===== config.mk =====
export PLATFORM = asap7
export DESIGN_NAME = vga_sync_decoder
export DESIGN_NICKNAME = d
export VERILOG_FILES = /design/src/rtl/vga_timing_pkg.sv /design/src/rtl/vga_period_counter.sv /design/src/rtl/vga_sync_decoder.sv
export SDC_FILE = /design/constraint.sdc
export NUM_CORES = 1
export LEC_CHECK = 0
export BUFFER_PORTS_ARGS = -buffer_cell BUFx4_ASAP7_75t_R
export CAP_MARGIN = 20
export CORE_MARGIN = 1
export CORE_UTILIZATION = 60
export CORNER = TC
export CTS_CLUSTER_SIZE = 10
export DETAILED_ROUTE_END_ITERATION = 10
export GPL_ROUTABILITY_DRIVEN = 0
export GPL_TIMING_DRIVEN = 0
export PLACE_DENSITY = 0.92
export SLEW_MARGIN = 10
export SYNTH_ARGS = -nofsm -noshare
export SYNTH_HDL_FRONTEND = slang
export SYNTH_SLANG_ARGS = --single-unit

===== constraint.sdc =====
# times in ps, capacitances in fF
create_clock -name clk -period 1080 [get_ports clk]
set_clock_uncertainty 15 [all_clocks]
set_input_delay 216 -clock clk [delete_from_list [all_inputs] [get_ports clk]]
set_output_delay 216 -clock clk [all_outputs]
set_load 5 [all_outputs]

===== src/rtl/vga_timing_pkg.sv =====
// Shared VGA 640x480 timing constants and sync-lock state encoding.
// The scan generator and the sync decoder both import this package.
package vga_timing_pkg;

  localparam int unsigned VGA_H_TOTAL      = 800;
  localparam int unsigned VGA_H_SYNC       = 96;
  localparam int unsigned VGA_H_ACT_START  = 144;
  localparam int unsigned VGA_H_ACT        = 640;
  localparam int unsigned VGA_V_TOTAL      = 525;
  localparam int unsigned VGA_V_SYNC       = 2;
  localparam int unsigned VGA_V_ACT_START  = 35;
  localparam int unsigned VGA_V_ACT        = 480;
  localparam int unsigned VGA_LOCK_FRAMES  = 2;

  // Width of the horizontal and vertical position counters.
  localparam int unsigned CNT_W = 10;

  typedef enum logic [1:0] {
    SEARCH = 2'd0,
    ALIGN  = 2'd1,
    LOCKED = 2'd2
  } sync_state_e;

endpackage


===== src/rtl/vga_period_counter.sv =====
// Falling-edge detector on an active-low sync input plus a saturating
// position counter. Flags a period mismatch when the counter restarts and,
// optionally, a timeout when the expected period elapses with no restart.
module vga_period_counter #(
  parameter int unsigned W          = 10,
  parameter int unsigned PERIOD     = 800,
  parameter int unsigned SAT_MAX    = 800,
  parameter bit          TIMEOUT_EN = 1'b1
) (
  input  logic         clk,
  input  logic         rst_n,
  input  logic         sync_in,
  input  logic         tick,
  input  logic         qual,
  input  logic         restart,
  output logic         fall,
  output logic [W-1:0] pos,
  output logic         per_err,
  output logic         lost_err
);

  localparam logic [W-1:0] PER = W'(PERIOD);
  localparam logic [W-1:0] SAT = W'(SAT_MAX);

  logic         sync_q, sync_d;
  logic         armed_q, armed_d;
  logic [W-1:0] cnt_q, cnt_d;
  logic [W-1:0] nxt;
  logic         zero;

  // Edge detection, current position and error flags for this sample.
  always_comb begin
    fall = sync_q & ~sync_in;
    zero = fall & qual;
    nxt  = cnt_q;
    if (tick && (cnt_q != SAT)) begin
      nxt = cnt_q + 1'b1;
    end
    pos      = zero ? '0 : nxt;
    per_err  = zero && armed_q && (nxt != PER);
    // Fires only on the sample that reaches PERIOD; saturation keeps it single.
    lost_err = TIMEOUT_EN && !zero && (nxt == PER) && (cnt_q != PER);
  end

  // Next-state for the counter, the previous-sample register and the arm flag.
  // Kept apart from the error logic so restart never loops back into per_err.
  always_comb begin
    sync_d  = sync_in;
    cnt_d   = pos;
    armed_d = armed_q;
    if (zero) begin
      armed_d = 1'b1;
    end else if (restart) begin
      armed_d = 1'b0;
    end
  end

  // Counter state registers.
  always_ff @(posedge clk or negedge rst_n) begin
    if (!rst_n) begin
      sync_q  <= 1'b1;
      cnt_q   <= '0;
      armed_q <= 1'b0;
    end else begin
      sync_q  <= sync_d;
      cnt_q   <= cnt_d;
      armed_q <= armed_d;
    end
  end

endmodule


===== src/rtl/vga_sync_decoder.sv =====
// Receive-side VGA sync decoder: recovers pixel coordinates from hsync/vsync,
// checks line/frame timing, locks after consecutive good frames and emits a
// per-pixel valid stream with framebuffer addresses.
module vga_sync_decoder
  import vga_timing_pkg::*;
#(
  parameter int unsigned H_TOTAL     = VGA_H_TOTAL,
  parameter int unsigned H_ACT_START = VGA_H_ACT_START,
  parameter int unsigned H_ACT       = VGA_H_ACT,
  parameter int unsigned V_TOTAL     = VGA_V_TOTAL,
  parameter int unsigned V_ACT_START = VGA_V_ACT_START,
  parameter int unsigned V_ACT       = VGA_V_ACT,
  parameter int unsigned LOCK_FRAMES = VGA_LOCK_FRAMES
) (
  input  logic        clk,
  input  logic        rst_n,
  input  logic        hsync,
  input  logic        vsync,
  input  logic [11:0] videoIn,
  output logic [9:0]  HAddr,
  output logic [8:0]  VAddr,
  output logic        pixValid,
  output logic [11:0] pixData,
  output logic        frameStart,
  output logic        locked,
  output logic        syncErr
);

  localparam int unsigned       GW     = $clog2(LOCK_FRAMES + 1);
  localparam logic [GW-1:0]     LOCK_N = GW'(LOCK_FRAMES);
  localparam logic [CNT_W-1:0]  H_LO   = CNT_W'(H_ACT_START);
  localparam logic [CNT_W-1:0]  H_HI   = CNT_W'(H_ACT_START + H_ACT);
  localparam logic [CNT_W-1:0]  V_LO   = CNT_W'(V_ACT_START);
  localparam logic [CNT_W-1:0]  V_HI   = CNT_W'(V_ACT_START + V_ACT);

  logic             hfall, vfall, coincident, violation, active;
  logic [CNT_W-1:0] p, l;
  logic             h_per_err, h_lost, v_per_err, v_lost;
  logic             restart_h, restart_v;

  sync_state_e      state_q, state_d;
  logic [GW-1:0]    good_q, good_d, good_inc;
  logic [9:0]       haddr_q, haddr_d;
  logic [8:0]       vaddr_q, vaddr_d;
  logic             pix_valid_q, pix_valid_d;
  logic [11:0]      pix_data_q, pix_data_d;
  logic             frame_start_q, frame_start_d;
  logic             locked_q, locked_d;
  logic             sync_err_q, sync_err_d;

  vga_period_counter #(
    .W          (CNT_W),
    .PERIOD     (H_TOTAL),
    .SAT_MAX    (H_TOTAL),
    .TIMEOUT_EN (1'b1)
  ) u_hcnt (
    .clk      (clk),
    .rst_n    (rst_n),
    .sync_in  (hsync),
    .tick     (1'b1),
    .qual     (1'b1),
    .restart  (restart_h),
    .fall     (hfall),
    .pos      (p),
    .per_err  (h_per_err),
    .lost_err (h_lost)
  );

  vga_period_counter #(
    .W          (CNT_W),
    .PERIOD     (V_TOTAL),
    .SAT_MAX    ((1 << CNT_W) - 1),
    .TIMEOUT_EN (1'b0)
  ) u_lcnt (
    .clk      (clk),
    .rst_n    (rst_n),
    .sync_in  (vsync),
    .tick     (hfall),
    .qual     (hfall),
    .restart  (restart_v),
    .fall     (vfall),
    .pos      (l),
    .per_err  (v_per_err),
    .lost_err (v_lost)
  );

  // Lock state machine: any violation wins over a lock-completing frame edge.
  always_comb begin
    coincident = hfall & vfall;
    violation  = h_per_err | h_lost | v_per_err | v_lost | (vfall & ~hfall);
    state_d    = state_q;
    good_d     = good_q;
    good_inc   = good_q + 1'b1;
    case (state_q)
      SEARCH: begin
        if (coincident && !violation) begin
          state_d = ALIGN;
          good_d  = '0;
        end
      end
      ALIGN: begin
        if (violation) begin
          state_d = SEARCH;
        end else if (coincident) begin
          good_d = good_inc;
          if (good_inc >= LOCK_N) begin
            state_d = LOCKED;
          end
        end
      end
      LOCKED: begin
        if (violation) begin
          state_d = SEARCH;
        end
      end
      default: state_d = SEARCH;
    endcase
  end

  // The line check is unarmed once per SEARCH entry; the frame check stays
  // unarmed for all of SEARCH so only ALIGN/LOCKED frames are length-checked.
  always_comb begin
    restart_h = (state_q != SEARCH) && (state_d == SEARCH);
    restart_v = (state_q == SEARCH);
  end

  // Capture path and status pulses, all registered one cycle after the sample.
  always_comb begin
    active        = (p >= H_LO) && (p < H_HI) && (l >= V_LO) && (l < V_HI);
    pix_valid_d   = active && (state_q == LOCKED);
    pix_data_d    = pix_valid_d ? videoIn : '0;
    haddr_d       = pix_valid_d ? (p - H_LO) : haddr_q;
    vaddr_d       = pix_valid_d ? 9'(l - V_LO) : vaddr_q;
    frame_start_d = coincident;
    sync_err_d    = violation;
    locked_d      = (state_d == LOCKED);
  end

  // State and output registers.
  always_ff @(posedge clk or negedge rst_n) begin
    if (!rst_n) begin
      state_q       <= SEARCH;
      good_q        <= '0;
      haddr_q       <= '0;
      vaddr_q       <= '0;
      pix_valid_q   <= 1'b0;
      pix_data_q    <= '0;
      frame_start_q <= 1'b0;
      locked_q      <= 1'b0;
      sync_err_q    <= 1'b0;
    end else begin
      state_q       <= state_d;
      good_q        <= good_d;
      haddr_q       <= haddr_d;
      vaddr_q       <= vaddr_d;
      pix_valid_q   <= pix_valid_d;
      pix_data_q    <= pix_data_d;
      frame_start_q <= frame_start_d;
      locked_q      <= locked_d;
      sync_err_q    <= sync_err_d;
    end
  end

  assign HAddr      = haddr_q;
  assign VAddr      = vaddr_q;
  assign pixValid   = pix_valid_q;
  assign pixData    = pix_data_q;
  assign frameStart = frame_start_q;
  assign locked     = locked_q;
  assign syncErr    = sync_err_q;

endmodule

# Word level (Yosys, flattened, before mapping)
# Cells that the tools add are included.
[op_classes]
add_sub_neg = 5
eq_ne = 11
n_bitwise = 10
reduce_logical = 22
n_lt_le_gt_ge = 5
muxes = 19
[op_table]
columns = ["cell", "count"]
rows = [
  ["$mux W10", 4],
  ["$ne A10 B10 Y1 const B", 4],
  ["$add A10 B1 Y10 const B", 2],
  ["$lt A10 B10 Y1 const B", 2],
  ["$mux W2", 8],
  ["$logic_and A1 B1 Y1", 13],
  ["$mux W12", 1],
  ["$eq A10 B10 Y1 const B", 1],
  ["$ge A10 B6 Y1 const B", 1],
  ["$ge A10 B8 Y1 const B", 1],
  ["$sub A10 B8 Y10 const B", 1],
  ["$sub A9 B6 Y9 const B", 1],
  ["$reduce_bool A2 Y1", 4],
  ["$pmux W2 S3", 1],
  ["$and A1 B1 Y1", 4],
  ["$eq A2 B2 Y1 const B", 2],
  ["$logic_not A2 Y1", 2],
  ["$mux W1", 4],
  ["$ne A2 B1 Y1 const B", 2],
  ["$pmux W2 S2", 1],
  ["$reduce_and A4 Y1", 1],
  ["$not A1 Y1", 3],
  ["$or A1 B1 Y1", 3],
  ["$add A2 B1 Y2 const B", 1],
  ["4 further kinds", 5],
]
[word_totals]
elab_cells = 87
register_bits = 63
in_bits = 16

# Depth between registers and ports, before layout
# Gate-level depths: netlist of run 1.
[logic_depth]
word_depth = 16
ltp_mapped = 12

# Hierarchy
# Synthesis of run 1 repeated with hierarchy kept, for this count alone.
[unflattened]
cells_unflattened = 325
area_unflattened_um2 = 47.414
[modules_own_cells]
columns = ["module", "area_each_um2", "n_inst", "cells_per_inst"]
rows = [
  ["vga_sync_decoder", 27.425, 1, 191],
  ["vga_period_counter (u_lcnt)", 10.396, 1, 71],
  ["vga_period_counter (u_hcnt)", 9.594, 1, 63],
]

# Least setup slack after synthesis of run 1
# Ideal clock, no wire load.
[synth_timing]
path_kind = "input port to flip-flop"
start = "in hsync"
end = "reg vaddr_q[8], in the netlist VAddr[8]"
required_ps = 1036.5
setup_ps = 28.5
slack_ps = 508.8
path_stages = 11
arrival_ps = 527.7
path_cell_list = "NOR2x1 -> BUFx4 -> OA31x2 -> AO221x1 -> AND4x2 -> AND2x4 -> AND4x2 -> OAI21x1 -> BUFx6f -> BUFx6f -> AOI22x1"
[synth_between]
elab_chain_len = 9
word_cells_on_any_way = 16
classes_between = "add/sub: 1; order compare: 4; mux: 3; bitwise: 3; reduce/logical: 5"
[synth_rtl]
columns = ["item", "line", "source"]
rows = [
  ["from (decl)", "vga_sync_decoder.sv:17", "input logic hsync,"],
  ["$not A1 Y1 *", "vga_period_counter.sv:33", "fall = sync_q & ~sync_in;"],
  ["$and A1 B1 Y1 *", "vga_period_counter.sv:33", ""],
  ["$logic_and A1 B1 Y1", "vga_period_counter.sv:36", "if (tick && (cnt_q != SAT)) begin"],
  ["$mux W10", "vga_period_counter.sv:36", ""],
  ["$mux W10", "vga_period_counter.sv:39", "pos = zero ? '0 : nxt;"],
  ["$ge A10 B6 Y1", "vga_sync_decoder.sv:129", "active = (p >= H_LO) && (p < H_HI) && (l >= V_LO) && (l < V_HI);"],
  ["$logic_and A1 B1 Y1 (2 in a row)", "vga_sync_decoder.sv:129", ""],
  ["$logic_and A1 B1 Y1", "vga_sync_decoder.sv:130", "pix_valid_d = active && (state_q == LOCKED);"],
  ["to (signal assigned)", "vga_sync_decoder.sv:155", "vaddr_q <= vaddr_d;"],
  ["to (decl)", "vga_sync_decoder.sv:44", "logic [8:0] vaddr_q, vaddr_d;"],
]
# Every way passes the cells marked *; elsewhere a longest branch is shown, timed or not.
# A chain may end at the register's enable or synchronous reset.

# Final worst setup path of run 1
[layout_timing]
start = "in hsync"
end = "reg haddr_q[8], in the netlist HAddr[8]"
[layout_between]
elab_chain_len = 9
word_cells_on_any_way = 16
classes_between = "add/sub: 1; order compare: 4; mux: 3; bitwise: 3; reduce/logical: 5"
[layout_rtl]
columns = ["item", "line", "source"]
rows = [
  ["$not A1 Y1 *", "vga_period_counter.sv:33", ""],
  ["$and A1 B1 Y1 *", "vga_period_counter.sv:33", ""],
  ["$logic_and A1 B1 Y1", "vga_period_counter.sv:36", ""],
  ["$mux W10", "vga_period_counter.sv:36", ""],
  ["$mux W10", "vga_period_counter.sv:39", ""],
  ["$ge A10 B6 Y1", "vga_sync_decoder.sv:129", ""],
  ["$logic_and A1 B1 Y1 (2 in a row)", "vga_sync_decoder.sv:129", ""],
  ["$logic_and A1 B1 Y1", "vga_sync_decoder.sv:130", ""],
  ["to (signal assigned)", "vga_sync_decoder.sv:154", "haddr_q <= haddr_d;"],
  ["to (decl)", "vga_sync_decoder.sv:43", "logic [9:0] haddr_q, haddr_d;"],
]
# Marks and branches as above.

==> results of run 1 <==
## stage by stage
step | power [uW] | std cells | setup WS (ps) | util, %
finish | 161 | 548 | 524 | 74.3
global route | 166 | 548 | 520 | 74.3
CTS | 161 | 548 | 529 | 74.3
detailed placement | 119 | 532 | 457 | 72.7
global placement | 118 | 532 | 460 | 72.7
floorplan | 110 | 414 | 509 | -
## final cells by class
class	count	area [um^2]
tap	68	1.98
fill	417	21.8
clock inverter	6	0.539
inverter	60	2.67
multi-input combinational	209	23.2
timing repair buffer	50	5.10
sequential	62	23.5
tie	62	2.71
clock buffer	10	0.860
buffer	21	2.46
## report_power, final
| group | internal (uW) | switching (uW) |
|---|---|---|
| Combinational | 28.3 | 30.8 |
| Clock | 15.2 | 27.9 |
| Sequential | 52.5 | 5.92 |
## cell families after synthesis
kind of cell	Yosys count	synth area share [%]
XOR/XNOR	10	3.09
buffers and inverters	81	9.90
AND/OR/NAND/NOR	129	25.3
other	1	0.0843
flip-flops	62	45.3
AO/OA/AOI/OAI	70	16.3
## cells in the mapped netlist (2+ instances only)
cell type,instances
INVx1,58
OAI21x1,13
AND3x1,10
BUFx6f,7
AOI22x1,2
AND2x2,16
AO221x1,3
DFFASRHQNx1,62
AND4x1,5
BUFx3,5
AND5x1,2
NAND2x1,17
AO21x1,5
OA31x2,4
OR3x1,10
AOI21x1,9
OA21x2,19
BUFx4f,3
XNOR2x2,8
BUFx2,4
OR5x1,4
OR2x2,11
OR4x1,22
AND4x2,3
NOR2x1,13
XOR2x2,2
OA211x2,10
AND2x4,10
NOR3x1,2
OAI22x1,2
## metal layers
layer,routed length (um),GRT usage [%],vias up
M7,0,0,-
M2,308,20.4,1961
M1,-,-,1366
M5,33,3.72,3
M4,93,2.10,37
M6,1,0,0
M3,501,20.3,213
## flip-flops by register name, summed over array words and instances, names as in the netlist, 2 cells and up
signal	count
pixData	12
VAddr	9
good_q	2
u_hcnt.cnt_q	10
u_lcnt.cnt_q	10
HAddr	10
## cells in the final DEF, fill, tap and decap left out, types with 11 or more instances in the layout
master       netlist  layout
OR4x1             22      22
OR2x2             11      11
BUFx4              1      51
INVx1             58      58
TIEHIx1            1      62
NAND2x1           17      17
OA21x2            19      19
AND2x2            16      16
OAI21x1           13      13
NOR2x1            13      13
BUFx2              4      13
DFFASRHQNx1       62      62
## worst paths after layout
path	startpoint	end	slack, ps	cells past startpoint
max	hsync	HAddr[8]$_DFFE_PN0P_	524	12
min	VAddr[8]$_DFFE_PN0P_	VAddr[8]$_DFFE_PN0P_	40	1
max reg2reg	u_hcnt.cnt_q[0]$_DFF_PN0_	HAddr[5]$_DFFE_PN0P_	589	11
min reg2reg	VAddr[8]$_DFFE_PN0P_	VAddr[8]$_DFFE_PN0P_	40	1
max in group asynchronous	rst_n	u_lcnt.sync_q$_DFF_PN1_	825	1
min in group asynchronous	rst_n	frameStart$_DFF_PN0_	154	1
==> results.yml, run 1 <==
timing:
  slew_viol_final: 0
  grt_setup_unrepaired: "false"
  hold_viol_final: 0
  setup_tns_ps: 0
  fmax_mhz: 1800
  setup-violations-final: 0
  worst_slew_pin_slew_ps: 159
  period_needed_ps: 556
  slew_headroom_pct: 50.4
  hold_slack_ps: 40.4
  fin_crit_sh_pct: 51.5
worst_setup_path:
  worstSetupPathType: "in2reg"
  max_stage_delay_ps: 48
  required_ps: 1108
  crit_slowest_cell: "AND4x2"
  worstSetupStartpointType: "input pin"
  end_kind: "register"
  crit_fanout: 10
  crit_family: "simple AND/OR/NAND/NOR gates"
  path_buf_inv: 4
  critical_path_arrival_ps: 583
  crit_chain: "BUFx4, NOR2x1, BUFx4, OA31x2, AO221x1, AND4x2, AND2x4, AND4x2, OAI21x1, BUFx6f, BUFx6f, OAI21x1"
status:
  status: "finished, final reports clean"
yosys:
  yosysSeqAreaShare_pct: 45.3
  yosysWarnings: 1
  synth_cell_types: 42
  ys.flop_type: "DFFASRHQNx1"
  syn_area_um2: 51.9
  synth_top_cell_by_area: "DFFASRHQNx1"
  synth_area_leaders: "DFFASRHQNx1, INVx1, OR4x1, OA21x2, OAI21x1"
  synth_area_per_cell_um2: 0.147
  syn_inst: 353
  async_flop_share_pct: 100
  synth_top_area_share_pct: 45.3
  ys_ff_latch: 62
power_and_ir_drop:
  vdd_drop_max_uv: 855
  p_leak_uw: 0.0568
  p_per_area_nw_per_um2: 2550
grt:
  grt_pass1_vias: 3398
  grt_max_degree: 63
  track_usage_pct: 9.50
  grt.overflow.total: 0
  grt_pass1_wl_um: 1540
route:
  drc: 0
  first_iter_violations: 72
  antenna_left: 0
  dr.pass1.iters: 4
  post_drt_wl_per_cell_um: 1.71
  viasPerCell: 6.53
  routed_wl_um: 939
  vias: 3580
cts:
  cts_tree: "done"
  cts_sinks: 62
  numCtsBuffers: 9
  postCtsResizedCells: 0
  cts_root_buffer: "BUFx2"
  postCtsSetupBuffers: 0
  clk_latency_ps: 65
  clkTransAtPathRegs_ps: 39
  cts.path.max_buffers: 2
  postCtsHoldBufs: 0
  htree_num_levels: 3
floorplan:
  ioPinCount: 51
  coreArea_um2: 84.8
  dieArea_um2: 128
  dieWidth_um: 11.3
  die-height_um: 11.3
  initial_core_util_pct: 61.2
  std_cell_rows: 34
run:
  maxCapViolCount: 0
cells_and_area:
  n_antenna_cell: 0
  drive_above_1_share_pct: 37.1
  finalNetCount: 491
  finalInstanceArea_um2: 63.0
  area_delta_synth_final_pct: 21.5
place:
  port_buffers: 50
  dp_hpwl_um: 733
  place_area_um2: 61.6
min_path:
  hold_class: "reg2reg"
Note: power is estimated with default switching activity, not from simulation.
==> run 2, diff against run 1 <==
CORE_UTILIZATION = 59   (was 60)
PLACE_DENSITY = 0.9   (was 0.92)
clock period = 570 ps   (was 1080 ps; I/O delays follow)
==> run 2 against run 1 <==
Wire length shrank 0.64%. Clock power grew 89%. Highest routed layer is now M5. Register-to-register slack lost 510 ps. Hold slack lost 1.0 ps.
==> results.yml, run 2 (same netlist as run 1, synthesis figures left out) <==
status:
  status: "finished, final reports clean"
cells_and_area:
  n_antenna_cell: 0
  largest_reg_flops: 12
  drive_above_1_share_pct: 37.1
  finalNetCount: 491
  fin_cells: 548
  area_delta_synth_final_pct: 21.5
  most-common-layout-cells: "DFFASRHQNx1, TIEHIx1, INVx1"
route:
  antenna_left: 0
  viasPerCell: 6.53
  first_iter_violations: 129
  dr.pass1.iters: 4
  post_drt_wl_per_cell_um: 1.70
  vias: 3576
  drc: 0
  routed_wl_um: 933
floorplan:
  dieWidth_um: 11.4
  ioPinCount: 51
  coreArea_um2: 85.8
  die-height_um: 11.4
  std_cell_rows: 34
  dieArea_um2: 129
  initial_core_util_pct: 60.5
timing:
  setup-violations-final: 0
  fin_crit_sh_pct: 85.7
  setup_tns_ps: 0
  fmax_mhz: 2050
  worst_slew_pin_slew_ps: 157
  period_needed_ps: 488
  grt_setup_unrepaired: "false"
  slew_headroom_pct: 51.0
  hold_viol_final: 0
  slew_viol_final: 0
power_and_ir_drop:
  p_leak_uw: 0.0568
  p_per_area_nw_per_um2: 4830
  vdd_drop_max_uv: 1590
run:
  maxCapViolCount: 0
grt:
  grt_pass1_vias: 3377
  grt.overflow.total: 0
  grt_pass1_wl_um: 1530
  track_usage_pct: 9.34
  grt_max_degree: 63
cts:
  postCtsResizedCells: 0
  cts_tree: "done"
  cts_root_buffer: "BUFx2"
  postCtsHoldBufs: 0
  postCtsSetupBuffers: 0
  numCtsBuffers: 9
  cts.path.max_buffers: 2
  htree_num_levels: 3
  clkTransAtPathRegs_ps: 35
  clk_latency_ps: 65
  cts_sinks: 62
worst_setup_path:
  crit_fanout: 10
  worstSetupStartpointType: "register"
  rr_worst_depth: 11
  worstSetupPathType: "reg2reg"
  end_kind: "register"
  critical_path_arrival_ps: 519
  required_ps: 600
min_path:
  hold_class: "in2reg"
  hold_depth: 1
place:
  dp_hpwl_um: 733
  dp_cells: 532
  port_buffers: 50
run 2: layer usage:
metal | wire length, um | track usage, % | part of all wire, %
M7 | 0 | 0 | 0
M6 | 0 | 0 | 0
M5 | 24 | 2.52 | 2.6
M4 | 100 | 2.78 | 11
M3 | 489 | 19.8 | 52
M2 | 318 | 20.5 | 34
run 2: worst max-delay path, cell delays in order, from the launching register on:
cell	delay, ps
DFFASRHQNx1	88
OR4x2	65
OR3x1	41
AND3x1	23
BUFx6f	19
AOI21x1	17
AOI211x1	47
OA211x2	60
BUFx6f	23
BUFx12f	20
OR4x1	39
OAI21x1	10
run 2: cell type report:
| class | count | area (um^2) |
|---|---|---|
| plain buffers | 21 | 2.46 |
| clock buffers | 10 | 0.860 |
| clock inverters | 6 | 0.539 |
| fillers | 440 | 22.7 |
| inverters | 60 | 2.67 |
| multi-input cells | 209 | 23.2 |
| flip-flops and latches | 62 | 23.5 |
| well taps | 68 | 1.98 |
| tie cells | 62 | 2.71 |
| repair buffers | 50 | 5.10 |
run 2: final timing paths:
| check | endpoint | slack (ps) | from |
|---|---|---|---|
| max | VAddr[6]$_DFFE_PN0P_ | 82 | u_hcnt.cnt_q[0]$_DFF_PN0_ |
| min | u_lcnt.sync_q$_DFF_PN1_ | 39 | vsync |
| max reg2reg | VAddr[6]$_DFFE_PN0P_ | 82 | u_hcnt.cnt_q[0]$_DFF_PN0_ |
| min reg2reg | VAddr[8]$_DFFE_PN0P_ | 42 | VAddr[8]$_DFFE_PN0P_ |
| max in group asynchronous | u_lcnt.sync_q$_DFF_PN1_ | 416 | rst_n |
| min in group asynchronous | frameStart$_DFF_PN0_ | 53 | rst_n |
run 2: through the flow:
step	cell area [um^2]	util (%)	power, uW	setup WS (ps)	hold WS [ps]
2_1_floorplan	54.5	-	209	101	40.1
3_3_place_gp	61.6	71.8	223	52.3	43.0
3_5_place_dp	61.6	71.8	226	47.4	43.5
4_1_cts	63.0	73.5	304	86.5	38.0
5_1_grt	63.0	73.5	314	66.1	34.4
6_report	63.0	73.5	305	81.7	39.4
run 2: where the power goes:
group	leakage, uW	switching (uW)	internal (uW)
registers	0.00963	11.5	99.4
logic	0.0456	58.5	53.7
clock network	0.00156	52.9	28.6
total	0.0568	123	182
==> run 3, diff against run 2 <==
CORE_UTILIZATION = 55   (was 59)
PLACE_DENSITY = 0.86   (was 0.9)
==> run 3 against run 2 <==
Count of clock-buffer cells in the layout grew 2. Cell area increased by 0.21%. Combinational power hardly changed. Die area is 6.0% higher. Setup slack gained 1.1 ps. Sequential power about the same. Total power rose by 0.90%. Final cell count grew 0.36%. Wire length fell by 0.43%. Maximum frequency increased by 0.22%. Sequential share of layout area is 0.077 points lower. Clock power up 4.0%.
==> results.yml, run 3 (same netlist as run 1, synthesis figures left out) <==
status:
  status: "finished, final reports clean"
place:
  dp_hpwl_um: 725
  port_buffers: 50
  place_area_um2: 61.7
cts:
  cts_tree: "done"
  cts_sinks: 62
  clkTransAtPathRegs_ps: 33
  clk_latency_ps: 63
  numCtsBuffers: 9
  postCtsResizedCells: 0
  cts.path.max_buffers: 2
  postCtsSetupBuffers: 0
  postCtsHoldBufs: 0
  htree_num_levels: 3
  cts_root_buffer: "BUFx2"
worst_setup_path:
  rr_worst_depth: 11
  worstSetupPathType: "reg2reg"
  r2r_end: "HAddr[8]$_DFFE_PN0P_"
  worstSetupStartpointType: "register"
  critical_path_arrival_ps: 516
  regToRegSetupSlack_ps: 83
  crit_fanout: 10
  end_kind: "register"
  r2r-start: "u_hcnt.cnt_q[1]$_DFF_PN0_"
  required_ps: 598
min_path:
  hold_class: "reg2reg"
  hold_depth: 1
  hold_path_end: "HAddr[7]$_DFFE_PN0P_"
  hold_path_startpoint: "HAddr[7]$_DFFE_PN0P_"
timing:
  fmax_mhz: 2050
  grt_setup_unrepaired: "false"
  slew_viol_final: 0
  setup-violations-final: 0
  setup_tns_ps: 0
  slew_headroom_pct: 47.3
  worst_slew_pin_slew_ps: 169
  period_needed_ps: 487
  fin_crit_sh_pct: 85.5
  hold_viol_final: 0
floorplan:
  coreArea_um2: 91.3
  std_cell_rows: 35
  dieWidth_um: 11.7
  dieArea_um2: 137
  die-height_um: 11.7
  initial_core_util_pct: 56.8
  ioPinCount: 51
route:
  post_drt_wl_per_cell_um: 1.69
  viasPerCell: 6.49
  first_iter_violations: 80
  routed_wl_um: 929
  vias: 3569
  dr.pass1.iters: 4
  drc: 0
  antenna_left: 0
cells_and_area:
  fill_cells: 457
  n_antenna_cell: 0
  drive_above_1_share_pct: 37.1
  area_delta_synth_final_pct: 21.8
  register_area_um2: 23.5
  finalNetCount: 491
  largest_reg_flops: 12
  multi_input_area_um2: 23.2
  finalInstanceArea_um2: 63.1
  most-common-layout-cells: "DFFASRHQNx1, TIEHIx1, INVx1"
grt:
  grt.overflow.total: 0
  grt_pass1_wl_um: 1510
  grt_max_degree: 63
  grt_pass1_vias: 3319
  track_usage_pct: 8.56
power_and_ir_drop:
  p_per_area_nw_per_um2: 4870
  vdd_drop_max_uv: 1760
  p_leak_uw: 0.0569
run:
  maxCapViolCount: 0
==> run 3: per-layer routing <==
metal	vias up	GRT usage (%)	routed length (um)	part of all wire, %
M2	1949	19.5	335	36
M3	217	17.6	482	52
M6	0	0	0	0
M5	0	2.16	21	2.3
M7	-	0	0	0
M4	36	2.56	89	9.6
M1	1367	-	-	-
==> run 3: worst max-delay path, cell delays in order (launching register included) <==
cell and delay [ps]:
DFFASRHQNx1 85, OR4x2 66, OR3x1 41, AND3x1 23
BUFx6f 19, AOI21x1 16, AOI211x1 47, OA211x2 60
BUFx6f 23, BUFx12f 20, OR4x1 39, OAI21x1 10
==> run 3: cell type report <==
type,count,share of cell area [%]
buffer,21,3.90
clock buffer,12,1.80
clock inverter,4,0.531
inverter,60,4.23
multi-input combinational,209,36.7
sequential,62,37.2
tap,70,3.23
tie,62,4.29
timing repair buffer,50,8.08
==> run 3: how the worst max path moves through the flow <==
stage,startpoint,endpoint,slack [ps],depth (start not counted)
6_report,u_hcnt.cnt_q[1]$_DFF_PN0_,HAddr[8]$_DFFE_PN0P_,83,11
5_1_grt,u_hcnt.cnt_q[0]$_DFF_PN0_,VAddr[6]$_DFFE_PN0P_,68,11
4_1_cts,u_hcnt.cnt_q[0]$_DFF_PN0_,VAddr[6]$_DFFE_PN0P_,85,11
3_5_place_dp,hsync,VAddr[8]$_DFFE_PN0P_,49,12
3_3_place_gp,hsync,VAddr[8]$_DFFE_PN0P_,52,12
2_1_floorplan,hsync,VAddr[8]$_DFFE_PN0P_,101,11
==> run 3: power breakdown <==
part | switching (uW) | total, uW | internal, uW | leakage (uW)
combinational | 57.8 | 111 | 53.7 | 0.0456
clock | 49.3 | 84.8 | 35.4 | 0.00168
sequential | 11.6 | 111 | 99.5 | 0.00963
total | 119 | 307 | 189 | 0.0569
==> run 3: per-stage QoR <==
step	setup WS [ps]	util, %	instances	power, uW	hold slack (ps)
after CTS	85.1	69.1	550	307	39.9
final	82.7	69.1	550	307	40.7
after global routing	68.3	69.1	550	317	34.2
after detailed placement	48.8	67.5	534	225	42.7
after floorplan	101	-	414	209	40.1
after global placement	51.9	67.5	534	223	42.2
